The PDK used here is ASAP7 with modified .lib files: the timing, capacitance and power values were changed, while the .lef, .gds and wire RC files are unchanged. All results below are for the modified .lib, and differ from what the original PDK gives.

==> config.mk <==
export PLATFORM = asap7
export DESIGN_NAME = game_ctrl
export DESIGN_NICKNAME = d
export VERILOG_FILES = /design/src/rtl/game_ctrl.sv
export SDC_FILE = /design/constraint.sdc
export NUM_CORES = 1
export LEC_CHECK = 0
export ABC_AREA = 1
export BC_NLDM_LIB_FILES = /design/modified/asap7sc7p5t_AO_RVT_FF_nldm_211120.lib /design/modified/asap7sc7p5t_INVBUF_RVT_FF_nldm_220122.lib /design/modified/asap7sc7p5t_OA_RVT_FF_nldm_211120.lib /design/modified/asap7sc7p5t_SIMPLE_RVT_FF_nldm_211120.lib /design/modified/asap7sc7p5t_SEQ_RVT_FF_nldm_220123.lib
export BUFFER_PORTS_ARGS = -buffer_cell BUFx4_ASAP7_75t_R
export CAP_MARGIN = 20
export CORE_MARGIN = 1
export CORE_UTILIZATION = 50
export CORNER = BC
export CTS_BUF_LIST = BUFx4_ASAP7_75t_R BUFx8_ASAP7_75t_R BUFx16f_ASAP7_75t_R
export DETAILED_ROUTE_END_ITERATION = 10
export PLACE_DENSITY_LB_ADDON = 0.1
export SYNTH_ARGS = -nofsm -noshare
export SYNTH_HDL_FRONTEND = slang
export SYNTH_SLANG_ARGS = --single-unit
==> constraint.sdc <==
# times in ps, capacitances in fF
create_clock -name clk -period 400 [get_ports clk]
set_input_delay 40 -clock clk [delete_from_list [all_inputs] [get_ports clk]]
set_output_delay 40 -clock clk [all_outputs]
set_load 5 [all_outputs]
==> src/rtl/game_ctrl.sv <==
// game_ctrl: falling-block game controller (FSM, key edges, gravity timer, piece RNG, score/level)
module game_ctrl #(
    parameter int GRAVITY_INIT = 1000,
    parameter int GRAVITY_STEP = 64,
    parameter int GRAVITY_MIN  = 128
) (
    input  logic        clk,
    input  logic        rst_n,
    input  logic        start,
    input  logic        btn_left,
    input  logic        btn_right,
    input  logic        btn_down,
    input  logic        btn_rot,
    input  logic        next_block,
    input  logic [9:0]  score_plus,
    input  logic        gameover,
    output logic        left,
    output logic        right,
    output logic        down,
    output logic [9:0]  ro,
    output logic [9:0]  block_num,
    output logic [15:0] score,
    output logic [3:0]  level,
    output logic [1:0]  state
);
    typedef enum logic [1:0] {IDLE = 2'd0, PLAY = 2'd1, OVER = 2'd2} state_t;
    state_t             r_state, w_next;
    logic [4:0]         r_prev;
    logic               w_start_e, w_left_e, w_right_e, w_down_e, w_rot_e;
    logic               w_play, w_enter, w_move, w_expire, w_load, w_fb;
    logic               r_left, r_right, r_down;
    logic [1:0]         r_ro;
    logic [2:0]         r_blk;
    logic [15:0]        r_score, r_lfsr;
    logic [16:0]        w_sum;
    logic [31:0]        r_grav;
    logic signed [31:0] w_raw, w_period;

    assign {w_start_e, w_left_e, w_right_e, w_down_e, w_rot_e} =
        {start, btn_left, btn_right, btn_down, btn_rot} & ~r_prev;
    assign w_play  = r_state == PLAY;
    assign w_enter = r_state == IDLE && w_start_e;
    assign w_move  = w_play && !gameover;
    assign w_load  = w_enter || (w_play && next_block);
    assign w_sum   = {1'b0, r_score} + {7'd0, score_plus};
    assign w_fb    = r_lfsr[0] ^ r_lfsr[2] ^ r_lfsr[3] ^ r_lfsr[5];
    assign level    = (r_score[15:12] != 4'd0) ? 4'd15 : r_score[11:8];
    assign w_raw    = GRAVITY_INIT - $signed({28'd0, level}) * GRAVITY_STEP;
    assign w_period = (w_raw < GRAVITY_MIN) ? GRAVITY_MIN : w_raw;
    // >= rather than == so a period shrinking below the running count still expires at once
    assign w_expire = w_play && (r_grav >= $unsigned(w_period - 1));
    assign left      = r_left;
    assign right     = r_right;
    assign down      = r_down;
    assign ro        = {8'd0, r_ro};
    assign block_num = {7'd0, r_blk};
    assign score     = r_score;
    assign state     = r_state;

    // next-state logic; the unused encoding falls back to IDLE
    always_comb begin
        w_next = r_state;
        case (r_state)
            IDLE:    if (w_start_e) w_next = PLAY;
            PLAY:    if (gameover) w_next = OVER;
            OVER:    if (w_start_e) w_next = IDLE;
            default: w_next = IDLE;
        endcase
    end

    // state register, key history for edge detection, free-running LFSR
    always_ff @(posedge clk or negedge rst_n) begin
        if (!rst_n) begin
            r_state <= IDLE;
            r_prev  <= 5'd0;
            r_lfsr  <= 16'hACE1;
        end else begin
            r_state <= w_next;
            r_prev  <= {start, btn_left, btn_right, btn_down, btn_rot};
            r_lfsr  <= {w_fb, r_lfsr[15:1]};
        end
    end

    // move pulses; opposing left/right edges cancel, key and gravity drops merge
    always_ff @(posedge clk or negedge rst_n) begin
        if (!rst_n) begin
            r_left  <= 1'b0;
            r_right <= 1'b0;
            r_down  <= 1'b0;
        end else begin
            r_left  <= w_move && w_left_e && !w_right_e;
            r_right <= w_move && w_right_e && !w_left_e;
            r_down  <= w_move && (w_down_e || w_expire);
        end
    end

    // rotation, piece id and saturating score; a new piece resets rotation
    always_ff @(posedge clk or negedge rst_n) begin
        if (!rst_n) begin
            r_ro    <= 2'd0;
            r_blk   <= 3'd0;
            r_score <= 16'd0;
        end else begin
            r_ro    <= w_load ? 2'd0 : (w_play && w_rot_e) ? r_ro + 2'd1 : r_ro;
            r_blk   <= !w_load ? r_blk : (r_lfsr[2:0] == 3'd7) ? 3'd0 : r_lfsr[2:0];
            r_score <= w_enter ? 16'd0 : !(w_play && next_block) ? r_score :
                       w_sum[16] ? 16'hFFFF : w_sum[15:0];
        end
    end

    // gravity counter: runs only in PLAY, restarts on a new piece or a new game
    always_ff @(posedge clk or negedge rst_n) begin
        if (!rst_n)
            r_grav <= 32'd0;
        else if (w_enter)
            r_grav <= 32'd0;
        else if (w_play)
            r_grav <= (next_block || w_expire) ? 32'd0 : r_grav + 32'd1;
    end
endmodule

==> asap7_excerpts/config.mk <==
# From asap7/config.mk (excerpt)
# A value set with ?= is a default, which the design's own settings replace.
export DONT_USE_CELLS          = *x1p*_ASAP7* *xp*_ASAP7*
export DONT_USE_CELLS          += SDF* ICG*
export IO_PLACER_H             ?= M4
export IO_PLACER_V             ?= M5
export MIN_ROUTING_LAYER       ?= M2
export MIN_CLK_ROUTING_LAYER   ?= M4
export MAX_ROUTING_LAYER       ?= M7
==> asap7_excerpts/tech.lef <==
# From asap7/lef/asap7_tech_1x_201209.lef (excerpt)
LAYER M2
  TYPE ROUTING ;
  DIRECTION HORIZONTAL ;
  WIDTH 0.018 ;
  PITCH 0.045 0.036 ;
END M2
LAYER M3
  TYPE ROUTING ;
  DIRECTION VERTICAL ;
  PITCH 0.036 ;
  WIDTH 0.018 ;
END M3
LAYER M4
  TYPE ROUTING ;
  DIRECTION HORIZONTAL ;
  PITCH 0.048 ;
  WIDTH 0.024 ;
END M4
LAYER M5
  TYPE ROUTING ;
  DIRECTION VERTICAL ;
  PITCH 0.048 ;
  WIDTH 0.024 ;
END M5
LAYER M6
  TYPE ROUTING ;
  DIRECTION HORIZONTAL ;
  PITCH 0.064 ;
  WIDTH 0.032 ;
END M6
LAYER M7
  TYPE ROUTING ;
  DIRECTION VERTICAL ;
  PITCH 0.064 ;
  WIDTH 0.032 ;
  TYPE ROUTING ;
  DIRECTION VERTICAL ;
END M7
# From asap7/lef/asap7sc7p5t_28_R_1x_220121a.lef (excerpt)
SITE asap7sc7p5t
  CLASS CORE ;
  SIZE 0.054 BY 0.270 ;
END asap7sc7p5t
==> asap7_excerpts/setRC.tcl <==
# From asap7/setRC.tcl (excerpt)
# Resistance in kohm and capacitance in fF, per um of wire. Final timing uses extracted values instead.
set_layer_rc -layer M2 -resistance 4.62311E-02 -capacitance 1.84542E-01
set_layer_rc -layer M3 -resistance 3.63251E-02 -capacitance 1.53955E-01
set_layer_rc -layer M4 -resistance 2.03083E-02 -capacitance 1.89434E-01
set_layer_rc -layer M5 -resistance 1.93005E-02 -capacitance 1.71593E-01
set_layer_rc -layer M6 -resistance 1.18619E-02 -capacitance 1.76146E-01
set_layer_rc -layer M7 -resistance 1.25311E-02 -capacitance 1.47030E-01
set_wire_rc -signal -resistance 3.23151E-02 -capacitance 1.73323E-01
set_wire_rc -clock -resistance 5.13971E-02 -capacitance 1.44549E-01
==> asap7_excerpts/modified/cells.lib <==
/* modified .lib: these are not the original PDK's values */
/* An excerpt, not the whole library; the values are the modified ones that the flow read. Cells:
   for some kinds of gate, the type with the most total area after synthesis of the first run. Some
   cells of the worst setup path after synthesis of the first run are included. Some of that path's
   arcs have their delay table, with only the index points near the path's slews and loads. Where
   several tables fit an arc's edges, the slowest sets its delay; tables that set no delay on this
   path are left out. The other tables are samples, cut to their first index points. All files have
   the units and conditions of the first. Other cells, attributes and tables are omitted. */
/* /design/modified/asap7sc7p5t_AO_RVT_FF_nldm_211120.lib (modified) */
library (asap7sc7p5t_AO_RVT_FF_nldm_211120) {
  delay_model : table_lookup;
  capacitive_load_unit (1,ff);
  leakage_power_unit : "1pW";
  time_unit : "1ps";
  voltage_unit : "1V";
  nom_voltage : 0.77;
  lu_table_template (delay_template_7x7_x1) {
    variable_1 : input_net_transition;
    variable_2 : total_output_net_capacitance;
  }
  cell (AOI211x1_ASAP7_75t_R) {
    area : 0.17496;
    leakage_power () {
      value : 67.6881;
    }
    pin (Y) {
      direction : output;
      function : "(!A1 * !B * !C) + (!A2 * !B * !C)";
    }
    pin (A1) {
      direction : input;
      capacitance : 0.924928;
    }
    pin (A2) {
      direction : input;
      capacitance : 1.00697;
    }
    pin (B) {
      direction : input;
      capacitance : 0.984824;
    }
    pin (C) {
      direction : input;
      capacitance : 1.07028;
    }
  }
  cell (AOI21x1_ASAP7_75t_R) {
    area : 0.11664;
    pin (Y) {
      direction : output;
      function : "(!A1 * !B) + (!A2 * !B)";
      timing () {
        related_pin : "A2";
        timing_sense : negative_unate;
        timing_type : combinational;
        cell_fall (delay_template_7x7_x1) {
          index_1 ("20, 40");
          index_2 ("0.36, 0.72, 1.44, 2.88");
          values ( \
            "8.95279, 10.1561, 12.3577, 16.3687", \
            "10.8328, 12.3339, 15.1059, 19.7695" \
          );
        }
      }
    }
    pin (A1) {
      direction : input;
      capacitance : 1.25219;
    }
    pin (A2) {
      direction : input;
      capacitance : 1.10067;
    }
    pin (B) {
      direction : input;
      capacitance : 1.25404;
    }
  }
}
/* /design/modified/asap7sc7p5t_INVBUF_RVT_FF_nldm_220122.lib (modified) */
library (asap7sc7p5t_INVBUF_RVT_FF_nldm_211120) {
  lu_table_template (delay_template_7x7_x1) {
    variable_1 : input_net_transition;
    variable_2 : total_output_net_capacitance;
  }
  power_lut_template (power_template_7x7_x1) {
    variable_1 : input_transition_time;
    variable_2 : total_output_net_capacitance;
  }
  cell (BUFx12f_ASAP7_75t_R) {
    area : 0.26244;
    pin (Y) {
      direction : output;
      function : "A";
      timing () {
        related_pin : "A";
        timing_sense : positive_unate;
        timing_type : combinational;
        cell_fall (delay_template_7x7_x1) {
          index_1 ("5, 10, 20");
          index_2 ("5.76, 11.52, 23.04");
          values ( \
            "24.749, 28.2778, 34.1653", \
            "27.9867, 31.5181, 37.4502", \
            "34.0667, 37.6253, 43.5926" \
          );
        }
      }
    }
    pin (A) {
      direction : input;
      capacitance : 1.82122;
    }
  }
  cell (BUFx2_ASAP7_75t_R) {
    area : 0.0729;
    leakage_power () {
      value : 110.463;
    }
    pin (Y) {
      direction : output;
      function : "A";
    }
    pin (A) {
      direction : input;
      capacitance : 0.403929;
    }
  }
  cell (INVx1_ASAP7_75t_R) {
    area : 0.04374;
    leakage_power () {
      value : 66.8632;
    }
    pin (Y) {
      direction : output;
      function : "!A";
      internal_power () {
        related_pin : "A";
        rise_power (power_template_7x7_x1) {
          index_1 ("5, 10");
          index_2 ("0.72, 1.44");
          values ( \
            "0.167042, 0.172038", \
            "0.160833, 0.163839" \
          );
        }
      }
    }
    pin (A) {
      direction : input;
      capacitance : 0.711065;
    }
  }
  cell (INVx3_ASAP7_75t_R) {
    area : 0.0729;
    pin (Y) {
      direction : output;
      function : "!A";
      timing () {
        related_pin : "A";
        timing_sense : negative_unate;
        timing_type : combinational;
        cell_rise (delay_template_7x7_x1) {
          index_1 ("20, 40");
          index_2 ("1.44, 2.88");
          values ( \
            "10.3285, 13.5431", \
            "13.6882, 18.1052" \
          );
        }
      }
    }
    pin (A) {
      direction : input;
      capacitance : 2.03783;
    }
  }
}
/* /design/modified/asap7sc7p5t_OA_RVT_FF_nldm_211120.lib (modified) */
library (asap7sc7p5t_OA_RVT_FF_nldm_211120) {
  lu_table_template (delay_template_7x7_x1) {
    variable_1 : input_net_transition;
    variable_2 : total_output_net_capacitance;
  }
  cell (OAI21x1_ASAP7_75t_R) {
    area : 0.11664;
    leakage_power () {
      value : 192.307;
    }
    pin (Y) {
      direction : output;
      function : "(!A1 * !A2) + (!B)";
      timing () {
        related_pin : "A1";
        timing_sense : negative_unate;
        timing_type : combinational;
        cell_rise (delay_template_7x7_x1) {
          index_1 ("10, 20");
          index_2 ("0.72, 1.44");
          values ( \
            "12.9639, 15.6419", \
            "16.5315, 19.8438" \
          );
        }
      }
    }
    pin (A1) {
      direction : input;
      capacitance : 0.991368;
    }
    pin (A2) {
      direction : input;
      capacitance : 0.863136;
    }
    pin (B) {
      direction : input;
      capacitance : 1.10311;
    }
  }
}
/* /design/modified/asap7sc7p5t_SIMPLE_RVT_FF_nldm_211120.lib (modified) */
library (asap7sc7p5t_SIMPLE_RVT_FF_nldm_250407) {
  lu_table_template (delay_template_7x7) {
    variable_1 : input_net_transition;
    variable_2 : total_output_net_capacitance;
  }
  power_lut_template (power_template_7x7) {
    variable_1 : input_transition_time;
    variable_2 : total_output_net_capacitance;
  }
  cell (AND2x4_ASAP7_75t_R) {
    area : 0.1458;
    pin (Y) {
      direction : output;
      function : "(A * B)";
      timing () {
        related_pin : "A";
        timing_sense : positive_unate;
        timing_type : combinational;
        cell_fall (delay_template_7x7) {
          index_1 ("40, 80, 160");
          index_2 ("2.88, 5.76, 11.52");
          values ( \
            "34.6268, 37.9381, 43.4795", \
            "44.944, 48.5065, 54.2565", \
            "59.85, 63.7669, 69.9577" \
          );
        }
      }
    }
    pin (A) {
      direction : input;
      capacitance : 0.8575;
    }
    pin (B) {
      direction : input;
      capacitance : 0.826348;
    }
  }
  cell (AND3x1_ASAP7_75t_R) {
    area : 0.08748;
    cell_leakage_power : 118.003;
    leakage_power () {
      value : 118.003;
    }
    pin (Y) {
      direction : output;
      function : "(A * B * C)";
    }
    pin (A) {
      direction : input;
      capacitance : 0.496525;
    }
    pin (B) {
      direction : input;
      capacitance : 0.46546;
    }
    pin (C) {
      direction : input;
      capacitance : 0.490517;
    }
  }
  cell (FAx1_ASAP7_75t_R) {
    area : 0.20412;
    cell_leakage_power : 283.589;
    leakage_power () {
      value : 283.589;
    }
    pin (CON) {
      direction : output;
      function : "(!A * !B) + (!A * !CI) + (!B * !CI)";
      timing () {
        related_pin : "CI";
        timing_sense : negative_unate;
        timing_type : combinational;
        when : "(A * !B)";
        cell_fall (delay_template_7x7) {
          index_1 ("20, 40");
          index_2 ("0.72, 1.44, 2.88");
          values ( \
            "17.3401, 20.9117, 27.6847", \
            "21.7602, 26.4683, 34.4293" \
          );
        }
      }
    }
    pin (SN) {
      direction : output;
      function : "(A * B * !CI) + (A * !B * CI) + (!A * B * CI) + (!A * !B * !CI)";
    }
    pin (A) {
      direction : input;
      capacitance : 1.4303;
    }
    pin (B) {
      direction : input;
      capacitance : 1.56939;
    }
    pin (CI) {
      direction : input;
      capacitance : 1.1559;
    }
  }
  cell (NAND2x1_ASAP7_75t_R) {
    area : 0.08748;
    cell_leakage_power : 105.883;
    leakage_power () {
      value : 105.883;
    }
    pin (Y) {
      direction : output;
      function : "(!A) + (!B)";
    }
    pin (A) {
      direction : input;
      capacitance : 1.00345;
    }
    pin (B) {
      direction : input;
      capacitance : 1.00491;
    }
  }
  cell (NAND2x2_ASAP7_75t_R) {
    area : 0.1458;
    pin (Y) {
      direction : output;
      function : "(!A) + (!B)";
      timing () {
        related_pin : "B";
        timing_sense : negative_unate;
        timing_type : combinational;
        cell_rise (delay_template_7x7) {
          index_1 ("20, 40");
          index_2 ("1.44, 2.88, 5.76");
          values ( \
            "15.4589, 19.7065, 26.4754", \
            "20.4755, 25.9966, 34.8814" \
          );
        }
      }
    }
    pin (A) {
      direction : input;
      capacitance : 1.95215;
    }
    pin (B) {
      direction : input;
      capacitance : 2.06624;
    }
  }
  cell (NOR2x1_ASAP7_75t_R) {
    area : 0.08748;
    cell_leakage_power : 98.6267;
    leakage_power () {
      value : 98.6267;
    }
    pin (Y) {
      direction : output;
      function : "(!A * !B)";
      timing () {
        related_pin : "A";
        timing_sense : negative_unate;
        timing_type : combinational;
        cell_rise (delay_template_7x7) {
          index_1 ("5, 10, 20");
          index_2 ("0.72, 1.44");
          values ( \
            "13.1797, 16.8492", \
            "15.5471, 19.3336", \
            "18.597, 23.1116" \
          );
        }
      }
      internal_power () {
        related_pin : "B";
        rise_power (power_template_7x7) {
          index_1 ("5, 10");
          index_2 ("0.72, 1.44");
          values ( \
            "0.641055, 0.65587", \
            "0.624583, 0.636869" \
          );
        }
      }
    }
    pin (A) {
      direction : input;
      capacitance : 0.936918;
    }
    pin (B) {
      direction : input;
      capacitance : 0.949603;
    }
  }
  cell (OR2x2_ASAP7_75t_R) {
    area : 0.08748;
    cell_leakage_power : 283.017;
    leakage_power () {
      value : 283.017;
    }
    pin (Y) {
      direction : output;
      function : "(A) + (B)";
      timing () {
        related_pin : "A";
        timing_sense : positive_unate;
        timing_type : combinational;
        cell_rise (delay_template_7x7) {
          index_1 ("5, 10");
          index_2 ("1.44, 2.88, 5.76");
          values ( \
            "22.4254, 26.1232, 32.642", \
            "24.8757, 28.564, 35.0948" \
          );
        }
      }
    }
    pin (A) {
      direction : input;
      capacitance : 0.597084;
    }
    pin (B) {
      direction : input;
      capacitance : 0.594924;
    }
  }
  cell (TIEHIx1_ASAP7_75t_R) {
    area : 0.04374;
    cell_leakage_power : 1.4097;
    leakage_power () {
      value : 1.4097;
    }
    pin (H) {
      direction : output;
      function : "1";
    }
  }
  cell (XNOR2x2_ASAP7_75t_R) {
    area : 0.16038;
    cell_leakage_power : 291.75;
    leakage_power () {
      value : 291.75;
    }
    pin (Y) {
      direction : output;
      function : "(A * B) + (!A * !B)";
      timing () {
        related_pin : "A";
        timing_sense : non_unate;
        timing_type : combinational;
        cell_rise (delay_template_7x7) {
          index_1 ("5, 10");
          index_2 ("1.44, 2.88");
          values ( \
            "26.3338, 29.2134", \
            "27.8012, 30.6876" \
          );
        }
      }
    }
    pin (A) {
      direction : input;
      capacitance : 0.790035;
    }
    pin (B) {
      direction : input;
      capacitance : 0.740468;
    }
  }
}
/* /design/modified/asap7sc7p5t_SEQ_RVT_FF_nldm_220123.lib (modified) */
library (asap7sc7p5t_SEQ_RVT_FF_nldm_220123) {
  lu_table_template (delay_template_7x7) {
    variable_1 : input_net_transition;
    variable_2 : total_output_net_capacitance;
  }
  power_lut_template (passive_power_template_7x1) {
    variable_1 : input_transition_time;
  }
  cell (DFFASRHQNx1_ASAP7_75t_R) {
    area : 0.37908;
    leakage_power () {
      value : 516.718;
    }
    pin (QN) {
      direction : output;
      function : "IQN";
      timing () {
        related_pin : "CLK";
        timing_sense : non_unate;
        timing_type : rising_edge;
        cell_rise (delay_template_7x7) {
          index_1 ("5, 10");
          index_2 ("0.72, 1.44");
          values ( \
            "71.3017, 78.1183", \
            "74.2259, 81.0619" \
          );
        }
      }
    }
    pin (CLK) {
      direction : input;
      capacitance : 0.513215;
      internal_power () {
        when : "(!D * !RESETN * !SETN * !QN)";
        rise_power (passive_power_template_7x1) {
          index_1 ("5, 10, 20");
          values ( \
            "0.26091, 0.257135, 0.253478" \
          );
        }
      }
    }
    pin (D) {
      direction : input;
      capacitance : 0.635898;
    }
    pin (RESETN) {
      direction : input;
      capacitance : 0.818967;
    }
    pin (SETN) {
      direction : input;
      capacitance : 1.18775;
    }
    ff (IQN,IQNN) {
      clear : "!SETN";
      clocked_on : "CLK";
      next_state : "!D";
      preset : "!RESETN";
    }
  }
}
(results with the modified .lib)
======== Yosys cells after proc, flatten, opt, wreduce, memory -nomap -nowiden ========
Cells that the tools add are included.
storage, ports and cells
  flip-flop bits (word level) ............. 79
  input port bits ......................... 19
  logic and storage cells ................. 65
cells by class
  equal/unequal tests ..................... 6
  bitwise operators ....................... 5
  $add $sub $neg .......................... 5
  reductions and logical operators ........ 22
  muxes and demuxes ....................... 15
  $lt $le $gt $ge ......................... 2
operator list
  kind                                                                    number
  32-bit 2-to-1 mux                                                       4
  16-bit 2-to-1 mux                                                       3
  32-bit by 1-bit adder with 32-bit output (second input constant)        1
  32-bit greater-or-equal comparator                                      1
  32-bit by 2-bit subtractor with 32-bit output (second input constant)   1
  16-bit by 10-bit adder with 17-bit output                               1
  11-bit by 9-bit < comparator with 1-bit output (second input constant)  1
  10-bit by 10-bit subtractor with 11-bit output (first input constant)   1
  1-bit logical AND                                                       10
  2-bit 2-to-1 mux                                                        5
  2-bit inequality test (second input constant)                           3
  2-bit one-hot mux with 3 select lines                                   1
  2-bit nonzero test                                                      3
  5-bit bitwise AND                                                       1
  5-bit inverter                                                          1
  4-bit 2-to-1 mux                                                        1
  4-bit nonzero test                                                      1
  3-bit equality test (second input constant)                             1
  1-bit logical NOT                                                       3
  1-bit logical OR                                                        3
  3-bit 2-to-1 mux                                                        1
  3-bit AND reduction                                                     1
  1-bit bitwise XOR                                                       3
  2-bit by 1-bit adder with 2-bit output (second input constant)          1
  other kinds (3)                                                         3

======== Logic depth before layout (Yosys ltp) ========
Gate-level depths: netlist of the first run.
  depth after elaboration ................. 12
  depth in mapped cells ................... 14
  depth with buffers taken out ............ 13

======== Worst setup path after synthesis of the first run ========
No wires, ideal clock.
  kind .................................... reg-to-reg
  from .................................... reg r_score[0], in the netlist score[0]
  to ...................................... reg r_score[11], in the netlist score[11]
  buffers on the path ..................... 1
  setup slack ............................. -21.6 ps
  data required time ...................... 371.0 ps
  period minus slack after synthesis ...... 421.6 ps
  cell stages (with the launch flop) ...... 15
  data arrival time ....................... 392.7 ps
  cells stage by stage .................... DFFASRHQNx1 INVx1 NAND2x1 FAx1 INVx1 AOI22x1 NAND2x2 AOI21x1 AOI21x1 OAI21x1 AND2x4 BUFx12f OAI21x1 AOI21x1 INVx3
on the way
  longest elaborated chain between the ends .. 4
RTL lines
  item                                       RTL line  RTL
  from (decl)                                34        logic [15:0] r_score, r_lfsr;
  from (signal assigned)                     106       r_score <= w_enter ? 16'd0 : !(w_play && next_block) ? r_score :
  16-bit by 10-bit adder with 17-bit output  45        assign w_sum = {1'b0, r_score} + {7'd0, score_plus};
  16-bit 2-to-1 mux                          107       w_sum[16] ? 16'hFFFF : w_sum[15:0];
  16-bit 2-to-1 mux (2 in a row)             106
No other way between the ends. The select of a mux whose other input is x is not followed.
A chain may end at the register's enable or synchronous reset.

======== Worst setup path after layout of the first run ========
Same ends and word-level chain as after synthesis.

======== Cells and area after synthesis of the first run, for the excerpt's cell types ========
cells by type
  cell                           number  area of all instances (um2)
  DFFASRHQNx1                    79      29.947
  INVx1                          69      3.018
  NOR2x1                         31      2.712
  AOI211x1                       12      2.100
  AOI21x1                        18      2.100
  NAND2x1                        22      1.925
  XNOR2x2                        11      1.764
  OAI21x1                        14      1.633
  BUFx2                          20      1.458
  AND3x1                         16      1.400
  BUFx12f                        3       0.787
  NAND2x2                        4       0.583
  FAx1                           2       0.408
  AND2x4                         1       0.146
  OR2x2                          1       0.087
  INVx3                          1       0.073
  TIEHIx1                        1       0.044
  types not in the excerpt (18)  94      10.410
  all cells                      399     60.594

======== Worst setup path after synthesis of the first run, arc by arc ========
No wires, ideal clock.
start of the path
  kind .................................... reg-to-reg
  clock arrival at the launching flip-flop .. 0.0 ps
arcs
  cell         pins       edge in and out  input transition (ps)  output load (fF)  arc delay (ps)
  DFFASRHQNx1  CLK to QN  rise to rise     0.0                    1.38              74.6
  INVx1        A to Y     rise to fall     34.8                   6.98              40.8
  NAND2x1      B to Y     fall to rise     56.8                   1.15              27.2
  FAx1         CI to CON  rise to fall     30.8                   1.35              23.4
  INVx1        A to Y     fall to rise     36.5                   2.27              25.8
  AOI22x1      B1 to Y    rise to fall     31.9                   2.07              17.7
  NAND2x2      B to Y     fall to rise     37.3                   1.53              20.1
  AOI21x1      A2 to Y    rise to fall     22.3                   1.10              11.6
  AOI21x1      A2 to Y    fall to rise     16.6                   1.60              15.4
  OAI21x1      A2 to Y    rise to fall     21.8                   5.91              28.4
  AND2x4       A to Y     fall to fall     46.5                   1.82              35.1
  BUFx12f      A to Y     fall to fall     10.8                   10.65             31.4
  OAI21x1      A1 to Y    fall to rise     18.1                   1.10              17.5
  AOI21x1      A2 to Y    rise to fall     21.8                   2.04              14.3
  INVx3        A to Y     fall to rise     26.0                   0.64              9.3
end of the path
  data arrival time ....................... 392.7 ps
  data required time ...................... 371.0 ps
  setup slack ............................. -21.6 ps

(results with the modified .lib)
==> results of run 1 <==
worst min path at each step:
stage	startpoint	to	slack, ps	cells after the start
4_1_cts	score_plus[4]	score[4]	0.03	5
3_5_place_dp	btn_rot	r_prev[0]	56	1
3_3_place_gp	btn_rot	r_prev[0]	56	1
5_1_grt	score_plus[4]	score[4]	0.4	5
6_report	score_plus[4]	score[4]	3	5
2_1_floorplan	rst_n	r_lfsr[0]	-10	0
cell usage after synthesis, drive strengths merged, types with 3 or more instances:
library cell / count / area, um^2
AND2: 15 / 1.37
AND3: 16 / 1.40
AND4: 8 / 0.831
AO21: 19 / 1.66
AOI21: 18 / 2.10
AOI211: 12 / 2.10
BUF: 31 / 3.15
DFFASRHQN: 79 / 29.9
INV: 76 / 3.44
NAND2: 26 / 2.51
NAND3: 3 / 0.481
NOR2: 31 / 2.71
OA21: 5 / 0.510
OA211: 3 / 0.350
OAI21: 14 / 1.63
OAI22: 11 / 1.60
XNOR2: 12 / 1.94
XOR2: 10 / 1.60
cells in the final DEF, fill, tap and decap left out, drive strengths merged, types with 8 or more instances in the layout:
| master | count |
|---|---|
| NAND2 | 26 |
| NOR2 | 31 |
| INV | 81 |
| AND2 | 16 |
| AOI211 | 12 |
| BUF | 92 |
| AND3 | 16 |
| TIEHI | 79 |
| AND4 | 8 |
| OAI22 | 11 |
| AO21 | 19 |
| OAI21 | 14 |
| XOR2 | 10 |
| AOI21 | 18 |
| TIELO | 15 |
| XNOR2 | 12 |
| DFFASRHQN | 79 |
state kept, by name (all words and copies together) (netlist names):
name / count
right: 1
r_lfsr: 16
r_prev: 5
r_ro: 2
left: 1
score: 16
r_grav: 32
r_blk: 3
down: 1
state: 2
power breakdown:
| part | total (W) | switching (W) | internal (W) |
|---|---|---|---|
| clock network | 0.000168 | 0.0000990 | 0.0000692 |
| logic | 0.000502 | 0.000286 | 0.000215 |
| registers | 0.000219 | 0.0000358 | 0.000183 |
final cells by class:
cell class | instances | area [um^2]
fill | 667 | 45.5
sequential | 79 | 29.9
multi-input combinational | 212 | 24.1
timing repair buffer | 82 | 7.63
tie | 94 | 4.11
inverter | 76 | 3.46
tap | 80 | 2.33
clock buffer | 10 | 1.02
clock inverter | 5 | 0.306
cells by family (layout without fill, tap and decap cells):
| logic type | Yosys count | in the layout |
|---|---|---|
| other | 2 | 94 |
| buffers and inverters | 107 | 173 |
| AOI/OAI and AO/OA | 85 | 85 |
| xor gates and xnor gates | 22 | 22 |
| and+or+nand+nor | 100 | 101 |
| DFF | 79 | 79 |
| adders and majority gates | 4 | 4 |
metal layers:
layer  track usage [%]  vias up
M7                   0        -
M6                   0        0
M5                3.21        0
M4                1.84       45
M3                15.3      179
M2                18.1     2061
M1                   -     1453
worst register-to-register path, delay by kind of cell (launching register included):
family / cells / stage delay [ps]
compound gates: 6 / 110
fa+ha+maj: 1 / 21
buf+inv: 3 / 56
simple gates: 3 / 88
flops: 1 / 99
repair_timing:
item                                   4_1_cts  5_1_grt
pin swaps                                    0        8
setup endpoints to repair                    2       16
cloned                                       0        1
setup buffers                                1        2
hold buffers                                25        0
resized for setup                            0        2
endpoints found under the hold margin       73        0
per-stage QoR:
stage	TNS (ps)	instances
global route	-60.0	638
CTS	0	635
finish	0	638
floorplan	-10.6	491
global placement	0	594
detailed placement	0	594
==> out/qor.yml, run 1 <==
pwr:
  p_per_area_nw_per_um2: 12200
  total_power_w: 0.000888
  ir_worst_vdd_v: 0.00574
  leakage_nw: 63.7
timing:
  fin_crit_ps: 397
  rsz0062_at_grt: "yes"
  fmax_mhz: 2520
  whs_ps: 2.90
  fin_crit_sh_pct: 99.2
  post-route-worst-setup-slack_ps: 3.19
  slew_viol_final: 0
  setup_viol: 0
  slew_headroom_pct: 36.3
  worst_pin_slew_ps: 204
  hold_viol: 0
  skew_ps: 6.18
routing:
  routed_via_density: 5.86
  drt-m2-wl_um: 387
  wl_per_cell_um: 1.60
  num_vias: 3738
  wl_m4_um: 79
  dr_wl_m3_um: 510
  drt-initial-drc-count: 132
  ant_nets: 0
  remaining_drc_errors: 0
  top_layer_used: "M5"
  finalWirelength_um: 1020
  first_pass_iters: 3
worst_setup_path:
  crit_chain: "INVx2 > NAND2x2 > FAx1 > INVx1 > AOI22x1 > NAND2x2 > AOI21x1 > AOI21x1 > OAI21x1 > AND2x4 > OAI21x1 > AOI21x1 > INVx3"
  worstPathMaxFanout: 8
  reg2reg_from: "score[0]"
  critical_path_class: "flip-flop to flip-flop"
  crit_required_ps: 473
  critPathBufInv: 3
  startpoint_type: "flip-flop"
  cpPeakStageDelay_ps: 99
  cp_slowest_cell: "DFFASRHQNx1"
  ff2ff_setup_slack_ps: 3
  arrival_ps: 470
  endpoint_kind: "flip-flop"
  r2r_cells: 13
  cp-startpoint: "score[0]"
  r2r_end: "score[11]"
  critPathTopFamily: "compound AO/OA/AOI/OAI gates"
  crit_end: "score[11]"
  cp.depth: 13
  crit_top_cell: "AOI21x1"
global_routing:
  grtUsageTotal_pct: 7.80
  grt_max_degree: 35
  grt_pass1_vias: 3688
  grt_pass1_wl_um: 1700
  grt-ovfl-total: 0
clock_network:
  cts.path.max_buffers: 2
  clkLatencyLatePin_ps: 97
  clock-sinks: 79
  cts-root-buf: "BUFx4"
  h-tree-depth: 3
  cts_buffers: 9
  cts.clk_slew.worst_paths_ps: 37
  cts_tree: "built"
floorplan:
  start_util_pct: 51.2
  fp.dieH_um: 13.0
  num_io_pins: 64
  die_area_um2: 169
  core_um2: 118
  rows: 40
  die_w_um: 13.0
place:
  post-place-ws_ps: 10.8
  place_congestion: 0.525
  dp_hpwl_um: 739
  numPortBuffers: 48
  dpl_cell_area_um2: 69.4
outcome:
  outcome: "completed"
yosys:
  synthSimpleGateAreaFrac_pct: 15.5
  synth_comb_area_leader: "compound AO/OA/AOI/OAI gates"
  ys_ff_latch: 79
  yosysWarnings: 1
  synth_area_um2: 60.6
  synth_compound_area_share_pct: 17.1
  yosys.area_share.adder_pct: 1.11
  synth_cells: 399
  synth_cell_types: 35
  synth_ff_type: "DFFASRHQNx1"
  synth-xor-area-share_pct: 5.85
  yosysSeqAreaShare_pct: 49.4
  synth-async-reset-ratio_pct: 100
  syn_area_per_cell_um2: 0.152
final_layout:
  areaGrowthSynthToFinish_pct: 20.4
  final_util_pct: 61.6
  antenna_cells: 0
  num-nets-final: 575
  layout-drive-gt1-share_pct: 28.3
  final_area_um2: 72.9
worst_hold_path:
  hold_class: "input pin to flip-flop"
job:
  maxCapViolCount: 0
Note: power is estimated with default switching activity, not from simulation.
==> run 2, diff against run 1 <==
--- a/config.mk
+++ b/config.mk
@@ -9,12 +9,13 @@
 export BC_NLDM_LIB_FILES = /design/modified/asap7sc7p5t_AO_RVT_FF_nldm_211120.lib /design/modified/asap7sc7p5t_INVBUF_RVT_FF_nldm_220122.lib /design/modified/asap7sc7p5t_OA_RVT_FF_nldm_211120.lib /design/modified/asap7sc7p5t_SIMPLE_RVT_FF_nldm_211120.lib /design/modified/asap7sc7p5t_SEQ_RVT_FF_nldm_220123.lib
 export BUFFER_PORTS_ARGS = -buffer_cell BUFx4_ASAP7_75t_R
 export CAP_MARGIN = 20
-export CORE_MARGIN = 1
+export CORE_MARGIN = 2
 export CORE_UTILIZATION = 50
 export CORNER = BC
 export CTS_BUF_LIST = BUFx4_ASAP7_75t_R BUFx8_ASAP7_75t_R BUFx16f_ASAP7_75t_R
 export DETAILED_ROUTE_END_ITERATION = 10
 export PLACE_DENSITY_LB_ADDON = 0.1
+export REMOVE_ABC_BUFFERS = 1
 export SYNTH_ARGS = -nofsm -noshare
 export SYNTH_HDL_FRONTEND = slang
 export SYNTH_SLANG_ARGS = --single-unit
(results with the modified .lib)
==> out/qor.yml, run 2 (same netlist as run 1, synthesis figures left out) <==
outcome:
  outcome: "completed"
routing:
  remaining_drc_errors: 0  # unchanged
  drt-initial-drc-count: 154  # +17%
  routed_via_density: 5.97  # +1.8%
  finalWirelength_um: 1090  # +7.0%
  first_pass_iters: 4  # +1
  wl_per_cell_um: 1.71  # +6.9%
  ant_nets: 0  # unchanged
  num_vias: 3813  # +2.0%
worst_setup_path:
  cpPeakStageDelay_ps: 92  # -6 ps
  critPathTopFamily: "compound AO/OA/AOI/OAI gates"
  crit_top_cell: "OAI21x1"
  reg2reg_from: "score[0]"
  r2r_end: "score[12]"
  arrival_ps: 465  # -5 ps
  crit_required_ps: 475  # +2 ps
  startpoint_type: "flip-flop"
  critical_path_class: "flip-flop to flip-flop"
  cp_slowest_cell: "DFFASRHQNx1"
  ff2ff_setup_slack_ps: 10  # +7 ps
  endpoint_kind: "flip-flop"
  worstPathMaxFanout: 8  # unchanged
  crit_chain: "INVx1 > NAND2x1 > FAx1 > INVx1 > AOI22x1 > NAND2x2 > AOI21x1 > AOI21x1 > OAI21x1 > AND2x2 > OAI21x1 > OAI21x1"
  r2r_cells: 12  # -1
  critPathBufInv: 2  # -1
final_layout:
  antenna_cells: 0  # unchanged
  final_area_um2: 73.1  # +0.24%
  n_fill_cell: 638  # -4.3%
  regMostFlops: "r_grav"
  layout-drive-gt1-share_pct: 28.3  # -0.051 points
  fin_cells: 639  # +0.16%
  final_cell_mix: "79 x DFFASRHQNx1, 79 x TIEHIx1, 70 x INVx1, 57 x BUFx4, 31 x NOR2x1"
  largest_reg_flops: 32  # unchanged
  num-nets-final: 576  # +0.17%
  areaGrowthSynthToFinish_pct: 20.6
clock_network:
  h-tree-depth: 3  # unchanged
  cts.clk_slew.worst_paths_ps: 39  # +2 ps
  cts_buffers: 9  # unchanged
  clkLatencyLatePin_ps: 99  # +2 ps
  cts_tree: "built"
  cts.path.max_buffers: 2  # unchanged
  clock-sinks: 79  # unchanged
  cts-root-buf: "BUFx4"
worst_hold_path:
  min-delay-start: "score_plus[9]"
  hold_end: "score[12]"
  min_delay_path_depth: 6  # +1
  hold_class: "input pin to flip-flop"
pwr:
  total_power_w: 0.000891  # +0.25%
  p_per_area_nw_per_um2: 12200  # about the same
  leakage_nw: 64.1  # +0.62%
  ir_worst_vdd_v: 0.00536  # -6.6%
timing:
  rsz0062_at_grt: "yes"
  hold_viol: 0  # unchanged
  slew_headroom_pct: 56.8  # +20 points
  slew_viol_final: 0  # unchanged
  setup_viol: 0  # unchanged
  fin_crit_sh_pct: 97.6  # -1.6 points
  fmax_mhz: 2560  # +1.7%
  skew_ps: 6.30  # +0.120 ps
  worst_pin_slew_ps: 138  # -65.4 ps
  finalSetupTns_ps: 0  # unchanged
  fin_crit_ps: 390  # -6.53 ps
  post-route-worst-setup-slack_ps: 9.72  # +6.53 ps
floorplan:
  fp.dieH_um: 15.0  # +15%
  num_io_pins: 64  # unchanged
  die_w_um: 15.0  # +15%
  start_util_pct: 51.4  # +0.25 points
  die_area_um2: 225  # +33%
  core_um2: 118  # -0.49%
  rows: 40  # unchanged
place:
  post-place-ws_ps: 16.4  # +5.59 ps
  dp_hpwl_um: 806  # +9.2%
  dpl_cell_area_um2: 69.4  # about the same
  numPortBuffers: 48  # unchanged
  placed_cells: 594  # unchanged
  place_congestion: 0.559  # +6.4%
global_routing:
  busiest_layer: "M2"
  grt_pass1_vias: 3601  # -2.4%
  grt_max_degree: 43  # +23%
  m2_usage_pct: 13.2  # -4.9 points
  grt_use_m4_pct: 1.69  # -0.15 points
  grtUsageTotal_pct: 5.94  # -1.9 points
  grt_pass1_wl_um: 1770  # +4.4%
  grtUsagem3_pct: 11.9  # -3.4 points
  grt-ovfl-total: 0  # unchanged
job:
  maxCapViolCount: 0  # unchanged
run 2: repair_timing:
item | CTS | global route
pin swaps | 0 | 3
hold buffers | 26 | 0
setup buffers | 1 | 2
gates cloned | 0 | 1
endpoints found under the hold margin | 65 | 0
endpoints found under the setup margin | 2 | 5
run 2: area by class of cell:
| type | count | area (um^2) | area share [%] |
|---|---|---|---|
| Sequential cell | 79 | 29.9 | 41.0 |
| Multi-Input combinational cell | 212 | 24.1 | 32.9 |
| Timing Repair Buffer | 83 | 7.83 | 10.7 |
| Tie cell | 94 | 4.11 | 5.62 |
| Inverter | 76 | 3.44 | 4.71 |
| Tap cell | 80 | 2.33 | 3.19 |
| Clock buffer | 9 | 0.919 | 1.26 |
| Clock inverter | 6 | 0.452 | 0.618 |
run 2: power breakdown:
part	internal, W	leakage (nW)	switching, W
Clock	0.0000671	1.51	0.000106
Sequential	0.000183	22.0	0.0000347
Combinational	0.000215	40.5	0.000286
run 2: per-layer routing:
metal | wire (um) | vias up | share of wire [%]
M1 | - | 1456 | -
M2 | 418 | 2120 | 38
M3 | 544 | 189 | 50
M4 | 86 | 48 | 7.9
M5 | 45 | 0 | 4.1
M6 | 0 | 0 | 0
M7 | 0 | - | 0
run 2: tightest hold or removal path, delay by kind of cell:
kind | cells | cell delay (ps)
AO/OA/AOI/OAI | 4 | 52
buffers and inverters | 1 | 31
AND/OR/NAND/NOR | 1 | 16
run 2: per-stage QoR:
| stage | util [%] | hold slack, ps |
|---|---|---|
| 6_report | 62.1 | 6.76 |
| 3_3_place_gp | 58.9 | 55.7 |
| 4_1_cts | 61.8 | 5.23 |
| 3_5_place_dp | 58.9 | 55.8 |
| 2_1_floorplan | - | -9.78 |
| 5_1_grt | 62.1 | 4.26 |
run 2: worst max path at each step:
| stage | startpoint | to | slack, ps | cells past startpoint |
|---|---|---|---|---|
| 2_1_floorplan | state[1] | r_ro[1] | -103 | 6 |
| 5_1_grt | score[0] | score[12] | -7 | 12 |
| 3_3_place_gp | score[0] | score[11] | 19 | 13 |
| 3_5_place_dp | score[0] | score[11] | 16 | 13 |
| 6_report | score[0] | score[12] | 10 | 12 |
| 4_1_cts | score[0] | score[11] | 5 | 13 |
==> run 3, diff against run 2 <==
--- a/config.mk
+++ b/config.mk
@@ -12,7 +12,7 @@
 export CORE_MARGIN = 2
 export CORE_UTILIZATION = 50
 export CORNER = BC
-export CTS_BUF_LIST = BUFx4_ASAP7_75t_R BUFx8_ASAP7_75t_R BUFx16f_ASAP7_75t_R
+export CTS_BUF_LIST = BUFx8_ASAP7_75t_R
 export DETAILED_ROUTE_END_ITERATION = 10
 export PLACE_DENSITY_LB_ADDON = 0.1
 export REMOVE_ABC_BUFFERS = 1
==> constraint.sdc (replaced) <==
# times in ps, capacitances in fF
create_clock -name clk -period 375 [get_ports clk]
set_input_delay 37.5 -clock clk [delete_from_list [all_inputs] [get_ports clk]]
set_output_delay 37.5 -clock clk [all_outputs]
set_load 5 [all_outputs]
(results with the modified .lib)
==> out/qor.yml, run 3 (same netlist as run 1, synthesis figures left out) <==
outcome:
  outcome: "complete, but fails checks"
  violations: "negative setup slack"
floorplan:
  core_um2: 118  # unchanged
  die_w_um: 15.0  # unchanged
  die_area_um2: 225  # unchanged
  fp.dieH_um: 15.0  # unchanged
  rows: 40  # unchanged
  start_util_pct: 51.4  # unchanged
  num_io_pins: 64  # unchanged
pwr:
  power_frac_seq_pct: 22.3  # -2.1 points
  total_power_w: 0.00102  # +15%
  p_per_area_nw_per_um2: 13900  # +14%
  p_comb_share_pct: 54.4  # -1.8 points
  leakage_nw: 66.0  # +3.0%
  swShare_pct: 44.9  # -2.9 points
  cellInternalPower_w: 0.000564  # +21%
  clkPwrFrac_pct: 23.3  # +3.9 points
  p_switching_w: 0.000460  # +8.1%
  ir_worst_vdd_v: 0.00573  # +7.0%
routing:
  first_pass_iters: 4  # unchanged
  num_vias: 3782  # -0.81%
  wl_m4_um: 69  # -20%
  drt-initial-drc-count: 112  # -27%
  remaining_drc_errors: 0  # unchanged
  dr_wl_m3_um: 535  # -1.7%
  drt-m2-wl_um: 432  # +3.3%
  top_layer_used: "M5"
  wl_per_cell_um: 1.70  # -0.79%
  finalWirelength_um: 1080  # -1.1%
  routed_via_density: 5.94  # -0.50%
  ant_nets: 0  # unchanged
final_layout:
  n_fill_cell: 636  # -0.31%
  antenna_cells: 0  # unchanged
  final_area_um2: 73.9  # +1.1%
  areaGrowthSynthToFinish_pct: 21.9
  layout-drive-gt1-share_pct: 28.2  # -0.078 points
  largest_reg_flops: 32  # unchanged
  final_cell_mix: "79 x DFFASRHQNx1, 79 x TIEHIx1, 69 x INVx1, 48 x BUFx4, 31 x NOR2x1"
  num-nets-final: 574  # -0.35%
  final_util_pct: 62.7  # +0.67 points
  regMostFlops: "r_grav"
timing:
  hold_viol: 0  # unchanged
  post-route-worst-setup-slack_ps: -6.61  # -16.3 ps
  slew_viol_final: 0  # unchanged
  worst_pin_slew_ps: 220  # +82.1 ps
  slew_headroom_pct: 31.1  # -26 points
  finalSetupTns_ps: -37.5  # -37.5 ps
  fin_crit_ps: 382  # -8.67 ps
  rsz0062_at_grt: "yes"
  fin_crit_sh_pct: 102  # +4.2 points
  setup_viol: 10  # +10
  skew_ps: 4.10  # -2.20 ps
  fmax_mhz: 2620  # +2.3%
global_routing:
  grt-ovfl-total: 0  # unchanged
  grt_pass1_vias: 3651  # +1.4%
  grtUsageTotal_pct: 5.92  # -0.020 points
  grt_pass1_wl_um: 1780  # +0.68%
  grt_max_degree: 59  # +37%
place:
  post-place-ws_ps: -2.69  # -19.1 ps
  place_congestion: 0.567  # +1.6%
  numPortBuffers: 48  # unchanged
  dp_hpwl_um: 815  # +1.0%
  dpl_cell_area_um2: 70.6  # +1.7%
clock_network:
  clkLatencyLatePin_ps: 84  # -15 ps
  cts.path.max_buffers: 2  # unchanged
  cts.clk_slew.worst_paths_ps: 26  # -13 ps
  cts_tree: "built"
  cts-root-buf: "BUFx8"
  cts_buffers: 9  # unchanged
  clock-sinks: 79  # unchanged
  h-tree-depth: 3  # unchanged
worst_hold_path:
  hold_class: "input pin to asynchronous set/reset pin"
worst_setup_path:
  crit_required_ps: 433  # -42 ps
  startpoint_type: "flip-flop"
  arrival_ps: 440  # -26 ps
  worstPathMaxFanout: 8  # unchanged
  r2r_cells: 12  # unchanged
  endpoint_kind: "flip-flop"
  critical_path_class: "flip-flop to flip-flop"
job:
  maxCapViolCount: 0  # unchanged
[run 3: changes by cell type in the layout (fill, tap and decap cells not counted), sizes merged]
cell | previous run | this run
BUF | 92 | 90
[run 3: path summary, 6_finish.rpt]
path,from,to,slack (ps)
worst max-delay path,score[0],score[3],-7
worst min-delay path,rst_n,score[5],1
worst max register to register,score[0],score[3],-7
worst min register to register,r_lfsr[8],r_lfsr[7],58
max in group asynchronous,rst_n,score[15],218
min in group clk,score_plus[0],score[0],5
[run 3: power by group through the flow]
stage / combinational, W / clock, W / sequential (W)
after CTS: 0.000553 / 0.000244 / 0.000230
after detailed placement: 0.000549 / 0 / 0.000235
after global routing: 0.000584 / 0.000255 / 0.000231
after global placement: 0.000547 / 0 / 0.000234
after floorplan: 0.000394 / 0 / 0.000236
final: 0.000558 / 0.000239 / 0.000228
[run 3: final cells by class]
class	count	area (um^2)	area share, %
clock buffers	9	1.57	2.13
clock inverters	6	0.437	0.592
inverters	76	3.46	4.68
multi-input cells	212	24.1	32.6
flip-flops and latches	79	29.9	40.5
well taps	80	2.33	3.16
tie cells	94	4.11	5.56
repair buffers	81	7.96	10.8
[run 3: layer usage]
metal | global-route usage (%) | vias to the layer above
M7 | 0 | -
M6 | 0 | 0
M5 | 2.11 | 0
M4 | 1.59 | 52
M3 | 12.1 | 186
M2 | 13.1 | 2093
M1 | - | 1451
[run 3: timing repair]
action                                 in CTS  in global routing
gates resized for setup                     0                  2
pin swaps                                   4                  4
endpoints found under the hold margin      57                  0
setup endpoints to repair                   4                 21
cloned                                      1                  0
hold buffers                               12                  0
setup buffers                               0                  3
[run 3: stage by stage]
stage	hold WS [ps]	instances
floorplan	-12.3	460
global placement	53.2	606
detailed placement	53.7	606
CTS	2.36	634
global route	0.871	637
finish	1.47	637
[run 3: critical path: stages, from the launching register on]
cell         delay [ps]
DFFASRHQNx1          88
INVx1                22
NAND2x1              15
FAx1                 25
INVx1                25
AOI22x1              23
NAND2x2              15
AOI21x1              14
AOI21x1              12
OAI21x1              39
AND2x2               47
AOI21x1              13
OAI22x1              16
